$ cat src/rtl/pc8e_pkg.sv
// Shared types and constants for the PC8E-style high-speed paper-tape reader.
package pc8e_pkg;

    typedef enum logic [1:0] {
        StIdle,
        StReq,
        StWait
    } fetch_state_e;

    // Bit positions of the IOP pulses in the {iop_4, iop_2, iop_1} vector
    localparam int unsigned IopRsf = 0;
    localparam int unsigned IopRrb = 1;
    localparam int unsigned IopRfc = 2;

    localparam logic [5:0] DevCodeDefault = 6'o01;

endpackage

$ cat src/rtl/pc8e_reader_if.sv
// PDP-8/I positive I/O bus signals seen by the tape reader; master is the CPU side.
interface pc8e_reader_if;

    logic        iop_1;
    logic        iop_2;
    logic        iop_4;
    logic        i_o_pwr_clr;
    logic [11:0] io_bmb;
    logic [11:0] db_l;
    logic        i_o_data_in;
    logic        i_o_skp_rq_l;
    logic        i_o_int_rq_l;

    modport master (
        output iop_1, iop_2, iop_4, i_o_pwr_clr, io_bmb,
        input  db_l, i_o_data_in, i_o_skp_rq_l, i_o_int_rq_l
    );

    modport slave (
        input  iop_1, iop_2, iop_4, i_o_pwr_clr, io_bmb,
        output db_l, i_o_data_in, i_o_skp_rq_l, i_o_int_rq_l
    );

endinterface

$ cat src/rtl/pc8e_reader_iop_edge.sv
// Rising-edge detector for the three IOP pulse levels; synchronous active-low reset.
module iop_edge (
    input  logic       clk,
    input  logic       rst,
    input  logic [2:0] iop,
    output logic [2:0] rise
);

    logic [2:0] iop_q;

    always_ff @(posedge clk) begin
        if (!rst) begin
            iop_q <= '0;
        end else begin
            iop_q <= iop;
        end
    end

    assign rise = iop & ~iop_q;

endmodule

$ cat src/rtl/pc8e_reader.sv
// PC8E-style paper-tape reader responder on the PDP-8/I I/O bus.
// Define PC8E_INT_EN to drive a registered interrupt request from the reader flag.
module pc8e_reader
    import pc8e_pkg::*;
#(
    parameter logic [5:0]  DEV_CODE     = DevCodeDefault,
    parameter int unsigned FETCH_CYCLES = 1000,
    parameter int unsigned CW           = 16
) (
    input  logic                 clk,
    input  logic                 rst,
    pc8e_reader_if.slave         bus,
    output logic                 tape_req,
    input  logic [7:0]           tape_data,
    input  logic                 tape_strobe,
    output logic                 flag,
    output logic                 busy
);

    localparam logic [CW-1:0] CntLoad = CW'(FETCH_CYCLES - 1);

    fetch_state_e state_q, state_d;
    logic [CW-1:0] cnt_q, cnt_d;
    logic [7:0]    rb_q, rb_d;
    logic          flag_q, flag_d;

    logic       clr_n;
    logic       sel;
    logic [2:0] rise;
    logic       rrb_fire;
    logic       fetch_start;
    logic       strobe_take;
    logic       fetch_done;
    logic       rsf_active;
    logic       rrb_active;

    // Power clear is indistinguishable from reset
    assign clr_n = rst & ~bus.i_o_pwr_clr;
    assign sel   = (bus.io_bmb[8:3] == DEV_CODE);

    iop_edge u_iop_edge (
        .clk  (clk),
        .rst  (clr_n),
        .iop  ({bus.iop_4, bus.iop_2, bus.iop_1}),
        .rise (rise)
    );

    assign rrb_fire    = rise[IopRrb] & sel;
    // RFC only acts from idle; while busy it neither restarts nor clears the flag
    assign fetch_start = rise[IopRfc] & sel & (state_q == StIdle);
    assign strobe_take = (state_q == StReq) & tape_strobe;
    assign fetch_done  = (state_q == StWait) & (cnt_q == '0);

    always_ff @(posedge clk) begin
        if (!clr_n) begin
            state_q <= StIdle;
        end else begin
            state_q <= state_d;
        end
    end

    always_comb begin
        state_d = state_q;
        unique case (state_q)
            StIdle: if (fetch_start) state_d = StReq;
            StReq:  if (tape_strobe) state_d = StWait;
            StWait: if (cnt_q == '0) state_d = StIdle;
            default: state_d = StIdle;
        endcase
    end

    always_comb begin
        tape_req = (state_q == StReq);
        busy     = (state_q != StIdle);
    end

    always_comb begin
        cnt_d = cnt_q;
        rb_d  = rb_q;
        if (strobe_take) begin
            rb_d  = tape_data;
            cnt_d = CntLoad;
        end else if ((state_q == StWait) && (cnt_q != '0)) begin
            cnt_d = cnt_q - 1'b1;
        end
    end

    // Set after clear so a completing fetch wins over a same-cycle clear
    always_comb begin
        flag_d = flag_q;
        if (rrb_fire || fetch_start) flag_d = 1'b0;
        if (fetch_done)              flag_d = 1'b1;
    end

    always_ff @(posedge clk) begin
        if (!clr_n) begin
            cnt_q  <= '0;
            rb_q   <= '0;
            flag_q <= 1'b0;
        end else begin
            cnt_q  <= cnt_d;
            rb_q   <= rb_d;
            flag_q <= flag_d;
        end
    end

    assign flag = flag_q;

    assign rsf_active       = bus.iop_1 & sel & flag_q;
    assign rrb_active       = bus.iop_2 & sel;
    assign bus.i_o_skp_rq_l = ~rsf_active;
    assign bus.i_o_data_in  = ~rrb_active;
    assign bus.db_l         = rrb_active ? ~{4'b0000, rb_q} : 12'o7777;

`ifdef PC8E_INT_EN
    logic int_q;

    always_ff @(posedge clk) begin
        if (!clr_n) begin
            int_q <= 1'b1;
        end else begin
            int_q <= ~flag_q;
        end
    end

    assign bus.i_o_int_rq_l = int_q;
`else
    assign bus.i_o_int_rq_l = 1'b1;
`endif

    logic unused_bmb;
    assign unused_bmb = ^{bus.io_bmb[11:9], bus.io_bmb[2:0]};

endmodule

$ cat src/flat_wrapper.sv
// flat-port wrapper written by rule: the top's interface ports become plain ports
module pc8e_reader_flat import pc8e_pkg::*;
#(
    parameter logic [5:0]  DEV_CODE     = DevCodeDefault,
    parameter int unsigned FETCH_CYCLES = 1000,
    parameter int unsigned CW           = 16
)
  (clk, rst, tape_req, tape_data, tape_strobe, flag, busy, bus_iop_1, bus_iop_2, bus_iop_4, bus_i_o_pwr_clr, bus_io_bmb, bus_db_l, bus_i_o_data_in, bus_i_o_skp_rq_l, bus_i_o_int_rq_l);
  pc8e_reader_if bus_i ();
  input  logic clk;
  input  logic rst;
  output logic tape_req;
  input  logic [7:0] tape_data;
  input  logic tape_strobe;
  output logic flag;
  output logic busy;
  input wire logic [$bits(bus_i.iop_1)-1:0] bus_iop_1;
  input wire logic [$bits(bus_i.iop_2)-1:0] bus_iop_2;
  input wire logic [$bits(bus_i.iop_4)-1:0] bus_iop_4;
  input wire logic [$bits(bus_i.i_o_pwr_clr)-1:0] bus_i_o_pwr_clr;
  input wire logic [$bits(bus_i.io_bmb)-1:0] bus_io_bmb;
  output wire logic [$bits(bus_i.db_l)-1:0] bus_db_l;
  output wire logic [$bits(bus_i.i_o_data_in)-1:0] bus_i_o_data_in;
  output wire logic [$bits(bus_i.i_o_skp_rq_l)-1:0] bus_i_o_skp_rq_l;
  output wire logic [$bits(bus_i.i_o_int_rq_l)-1:0] bus_i_o_int_rq_l;
  assign bus_i.iop_1 = bus_iop_1;
  assign bus_i.iop_2 = bus_iop_2;
  assign bus_i.iop_4 = bus_iop_4;
  assign bus_i.i_o_pwr_clr = bus_i_o_pwr_clr;
  assign bus_i.io_bmb = bus_io_bmb;
  assign bus_db_l = bus_i.db_l;
  assign bus_i_o_data_in = bus_i.i_o_data_in;
  assign bus_i_o_skp_rq_l = bus_i.i_o_skp_rq_l;
  assign bus_i_o_int_rq_l = bus_i.i_o_int_rq_l;
  pc8e_reader #(.DEV_CODE(DEV_CODE), .FETCH_CYCLES(FETCH_CYCLES), .CW(CW)) u_core (.clk(clk), .rst(rst), .bus(bus_i), .tape_req(tape_req), .tape_data(tape_data), .tape_strobe(tape_strobe), .flag(flag), .busy(busy));
endmodule
$ cat config.mk
export PLATFORM = ihp-sg13g2
export DESIGN_NAME = pc8e_reader_flat
export DESIGN_NICKNAME = d
export VERILOG_FILES = /design/src/rtl/pc8e_pkg.sv /design/src/rtl/pc8e_reader_if.sv /design/src/rtl/pc8e_reader_iop_edge.sv /design/src/rtl/pc8e_reader.sv /design/src/flat_wrapper.sv
export SDC_FILE = /design/constraint.sdc
export NUM_CORES = 1
export LEC_CHECK = 0
export ABC_CLOCK_PERIOD_IN_PS = 3000
export BUFFER_PORTS_ARGS = -buffer_cell sg13g2_buf_2
export CAP_MARGIN = 30
export CORE_ASPECT_RATIO = 1.2
export CORE_MARGIN = 20
export CORE_UTILIZATION = 55
export CTS_CLUSTER_SIZE = 5
export DETAILED_ROUTE_END_ITERATION = 10
export PLACE_DENSITY = 0.83
export REMOVE_ABC_BUFFERS = 1
export SLEW_MARGIN = 5
export SYNTH_ARGS = -nofsm -noshare
export SYNTH_HDL_FRONTEND = slang
export SYNTH_SLANG_ARGS = --single-unit
$ cat constraint.sdc
create_clock -name clk -period 3 [get_ports clk]
set_input_delay 0.15 -clock clk [delete_from_list [all_inputs] [get_ports clk]]
set_output_delay 0.15 -clock clk [all_outputs]
set_load 0.02 [all_outputs]
-- Word level (Yosys, flattened, before mapping)
Cells that the tools add are included.
- register bits after elaboration: 30
- logic and storage cells: 48
- output and inout bits: 18
- add/subtract/negate cells: 1
- bitwise operators: 16
- mux-type cells: 9
- eq/ne operators: 6
- reductions and logical operators: 10
- operator list (kind ; count):
    10-bit 2-to-1 mux ; 2
    16-bit zero test ; 1
    16-bit nonzero test ; 1
    16-bit by 1-bit subtractor with 16-bit output (second input constant) ; 1
    12-bit 2-to-1 mux ; 1
    8-bit inverter with 12-bit output ; 1
    1-bit bitwise AND ; 9
    6-bit by 1-bit equality test with 1-bit output (second input constant) ; 1
    2-bit 2-to-1 mux ; 3
    2-bit one-hot mux with 3 select lines ; 1
    2-bit nonzero test ; 3
    2-bit by 1-bit != test with 1-bit output (second input constant) ; 2
    1-bit inverter ; 4
    3-bit bitwise AND ; 1
    3-bit inverter ; 1
    3-bit AND reduction ; 1
    2-bit by 1-bit equality test with 1-bit output (second input constant) ; 1
    2-bit equality test (second input constant) ; 1
    2-bit zero test ; 1
    1-bit 2-to-1 mux ; 2
    2-bit != test (second input constant) ; 1
    2-bit OR reduction ; 1
    1-bit logical AND ; 1
    1-bit logical OR ; 1

-- Logic depth before layout (Yosys ltp)
- word-level depth: 7
- depth in mapped cells: 6
- depth with buffers taken out: 4

-- Cells and area by module
From an unflattened synthesis, not the netlist that was laid out.
- cell total of the unflattened synthesis: 191
- area total of the unflattened synthesis: 2968.2 sq um
- modules (own cells, without submodules) (module ; instances ; cells each ; area each (sq um)):
    pc8e_reader ; 1 ; 181 ; 2748.7
    iop_edge ; 1 ; 10 ; 219.5

-- Worst setup path after synthesis
OpenSTA, ideal clock, no wires.
- path kind: reg2reg
- start: register u_core.cnt_q[5]
- end: register u_core.cnt_q[12]
- setup time: 0.118 ns
- stages on the path, launching flop included: 6
- period minus slack after synthesis: 1.078 ns
- buffers on the path: 1
- data arrival time: 0.960 ns
- data required time: 2.882 ns
- slack: 1.922 ns
- cell sequence: dfrbpq_1 or4_1 or4_1 buf_4 or3_1 mux2_1
- word-level cells in the longest chain between the ends: 2
- elaborated cells on any way between the ends: 3
- classes of those cells: add/sub: 1; reduce/logical: 2
- ends and longest elaborated chain (what ; RTL line ; text):
    start, declared ; pc8e_reader.sv:23 ; logic [CW-1:0] cnt_q, cnt_d;
    start signal, assigned ; pc8e_reader.sv:101 ; cnt_q <= cnt_d;
    parallel branches: the longest is 2 deep, another holds 16-bit by 1-bit subtractor with 16-bit output ; - ;
Parallel ways; which one is timed is not known.
A chain may end at the register's enable or synchronous reset.

-- Worst setup path after layout
- start: register u_core.cnt_q[9]
- end: register u_core.cnt_q[3]
- word-level cells in the longest chain between the ends: 2
- ends and longest elaborated chain (what ; RTL line ; text):
    16-bit nonzero test ; pc8e_reader.sv:83 ; end else if ((state_q == StWait) && (cnt_q != '0)) begin
    1-bit logical AND ; pc8e_reader.sv:83 ;
Every way passes these cells.

==> results.txt <==
The wire length per cell was 20.7 um. The root buffer cell is sg13g2_buf_4. Global routing used 6.21% of the available tracks. The floorplan has 20 rows.

By area, the combinational part of the netlist is dominated by simple AND/OR/NAND/NOR gates. Endpoint arrival time on the critical path: 1.39 ns. After detailed placement, the total cell area comes to 3400 um2. For the pin with the worst max-slew slack, the measured transition is 0.356 ns. The floorplan step defined a core boundary enclosing 5010 um2.

The hold violation count in the final report is 0. The internal portion of the total power is 0.646 mW. Yosys attributes the largest share of cell area to sg13g2_dfrbpq_1, sg13g2_nand2_1, sg13g2_a21oi_1. The timing-limited maximum frequency was 777 MHz.

Summed over all layers, the global routing overflow is 0. The average cell area after synthesis was 15.3 um2; the count of routing violations after the opening detailed-route iteration was 89. After clock tree synthesis, the setup repair step added 0 buffers.

The layout has 255 filler cells. The total non-filler cell area in the finished layout came out at 3550 um2. Leading cell type by number of instances after synthesis: sg13g2_dfrbpq_1. Detailed placement ended at an HPWL of 4290 um. In this run the remaining antenna-violating nets after routing total 0.

The critical path is of the flop to flop type. The via density per instance is 5.49. Post-route clock period utilization: 42.9%. In the final layout, the share of cells above drive strength 1 is 18.3%.

The yosys synthesis warning count was 1; the overall via count from detail_route was 1444. Of all nets on the critical path, the largest fanout is 8. The slowest library cell on the worst path is sg13g2_or4_1. The delay of the slowest cell on the worst path is 0.30 ns. The logs give 12800 um2 for the die area and 2 for the clock tree buffer depth. The CTS clock-pin slew for the worst setup and hold paths works out to 0.04 ns. In this run the vertical extent of the chip is 120 um. The effective utilization at floorplan was 58.8%; the number of tap instances was 0. Setup violations remaining at the end of the flow were counted as 0.

Routability-driven placement finished with a final weighted congestion of 0.484. The area growth from synthesis to final layout was 20.5%. Walking the worst path, the cells encountered are or4_1 > or3_2 > buf_1 > o21ai_1 > mux2_1.

In this run, CTS created clock tree buffers numbering 9. In this run the count of I/O pins placed on the die edge is 45. Max-fanout violation count: 0. Setup slack closes at 1.71 ns. TritonCTS built the clock tree. The top cell type by area accounts for 48.2% of the synthesized area. The final sum of negative setup slack was 0 ns; the count of cell instances traversed by the critical path was 5. Setup repair after global routing left no endpoint under its margin. STA classifies the critical path endpoint as a flop. The switching power was 0.108 mW; the post-synthesis share of cell area spent on and, or, nand and nor gates was 29.9%.

The clock insertion delay at the later pin of the skew report is 0.21 ns, and the flip-flop and latch count after synthesis is 29. Summing the areas of all compound-gate instances in the mapped netlist gives 13.2% of the synthesized area. For the pin count of the biggest net entering global routing, the log shows 9. Number of iterations in the first detailed-routing pass: 4. The cell area after technology mapping came out at 2940 um2. Number of slew-limit violations in the final report: 0.

The count of cells along the worst hold path is 2, and the horizontal die dimension is 107 um. Most used flip-flop cell after synthesis: sg13g2_dfrbpq_1. The largest vdd supply drop was 1.86 mV.

Combinational logic is responsible for 3.5% of the overall power. By count the netlist is led by sg13g2_dfrbpq_1, sg13g2_nand2_1, sg13g2_a21oi_1. At the placement stage, the worst setup path has a slack of 1.72 ns. The number of global-route vias before repair was 1385; the count of maximum capacitance violations was 0. The clock network is responsible for 27.0% of the overall power. In this run the power density over the cells is 212 nW/um2. The sum of internal, switching and leakage power is 0.754 mW, and the final critical path time including I/O delays and setup is 1.29 ns. The number of cells on the worst reg-to-reg path is 5. In the synthesized netlist, the number of instances is 192.

The largest total area in the synthesized netlist belongs to sg13g2_dfrbpq_1. After clock tree synthesis, the flow added hold-fix buffers numbering 0. The tightest min-delay check is of the primary input to flop type. The remaining max-slew budget at the tightest pin is 85.8%. The sequential-to-total area share from yosys stat is 48.2%.

The largest clock skew in the final design is 0.00461 ns, and the wire length of the first global-routing pass is 8520 um. The H-tree was split into 3 levels. The total area of multi-input combinational cells came out at 1340 um2. The buffering stage count on the worst path with inverters included was 1; the total wire length after detailed routing was 5440 um. Measured against the total synthesized area, the mux share comes to 2.46%. The run gives 1420 um2 as the storage element area. The remaining design rule violation count was 0. After clock tree synthesis, the repair step resized 0 gates. The xor-xnor portion of the synthesized cell area is 0%, and the net switching share of the total power is 14.3%. Input and output buffers added on the ports amount to 33. The run gives 0 as the total inserted antenna cells.

The logs give 289 for the number of nets in the finished design and 3.10 ns for the required time reported for the critical path endpoint. STA classifies the critical path startpoint as a flop. Per report_power, the sequential group accounts for 69.5% of the total. The flow ran to the end, and the final reports show no timing, DRC or antenna violations. The leakage power of the design came out at 105 nW. The initial antenna violation count was 0; the number of library cell types mapped by synthesis was 31. The cell family contributing the most delay on the critical path is simple AND/OR/NAND/NOR gates. For the total clock sinks, the log shows 29.
power groups by stage:
stage               logic (mW)  registers, mW  clock network, mW
floorplan               0.0128          0.530                  0
global placement        0.0248          0.530                  0
detailed placement      0.0251          0.530                  0
CTS                     0.0252          0.524              0.209
global route            0.0292          0.523              0.226
finish                  0.0263          0.524              0.204
sequential cells by signal (all words and copies together), names as in the netlist:
register	count
u_core.u_iop_edge.iop_q	2
u_core.state_q	2
u_core.rb_q	8
u_core.cnt_q	16
u_core.flag	1
metal layers:
metal | GRT usage [%] | up-vias | routed length [um]
Metal1 | - | 790 | -
Metal2 | 16.9 | 630 | 3090
Metal3 | 8.89 | 24 | 2230
Metal4 | 0 | 0 | 123
Metal5 | 0 | - | 0
logic make-up (layout without fill, tap and decap cells):
family / count (synthesis) / in the layout
simple gates: 96 / 96
compound gates: 41 / 41
flops: 29 / 29
buf+inv: 21 / 59
mux: 4 / 4
other cells: 1 / 34
area by class of cell:
| cell class | count | share of cell area [%] |
|---|---|---|
| Inverter | 6 | 0.920 |
| Tie cell | 34 | 6.95 |
| Multi-Input combinational cell | 141 | 37.9 |
| Sequential cell | 29 | 40.0 |
| Timing Repair Buffer | 41 | 10.1 |
| Clock inverter | 3 | 0.460 |
| Clock buffer | 9 | 3.68 |
final timing paths:
kind	start	endpoint	slack (ns)
min	bus_iop_4	u_core.u_iop_edge.iop_q[2]	0.09
min reg2reg	u_core.rb_q[6]	u_core.rb_q[6]	0.30
max	u_core.cnt_q[9]	u_core.cnt_q[3]	1.71
max reg2reg	u_core.cnt_q[9]	u_core.cnt_q[3]	1.71
through the flow:
step | cells | utilization, % | hold slack [ns]
6_report | 263 | 70.9 | 0.0899
5_1_grt | 263 | 70.9 | 0.0767
4_1_cts | 263 | 70.9 | 0.0807
3_5_place_dp | 251 | 67.9 | 0.292
3_3_place_gp | 251 | 67.9 | 0.286
2_1_floorplan | 210 | - | 0.237
cell usage in the layout, fill, tap and decap left out, drive strengths merged:
master   n
a21o     2
a21oi   21
a221oi   1
a22oi    3
and2    11
and3     1
buf     50
dfrbpq  29
inv      9
mux2     4
nand2   29
nand2b   5
nand3    4
nand3b   2
nand4    2
nor2     9
nor2b    5
nor3     8
nor4     7
o21ai   14
or2      5
or3      4
or4      4
tiehi   34
(Power assumes the default switching activity.)
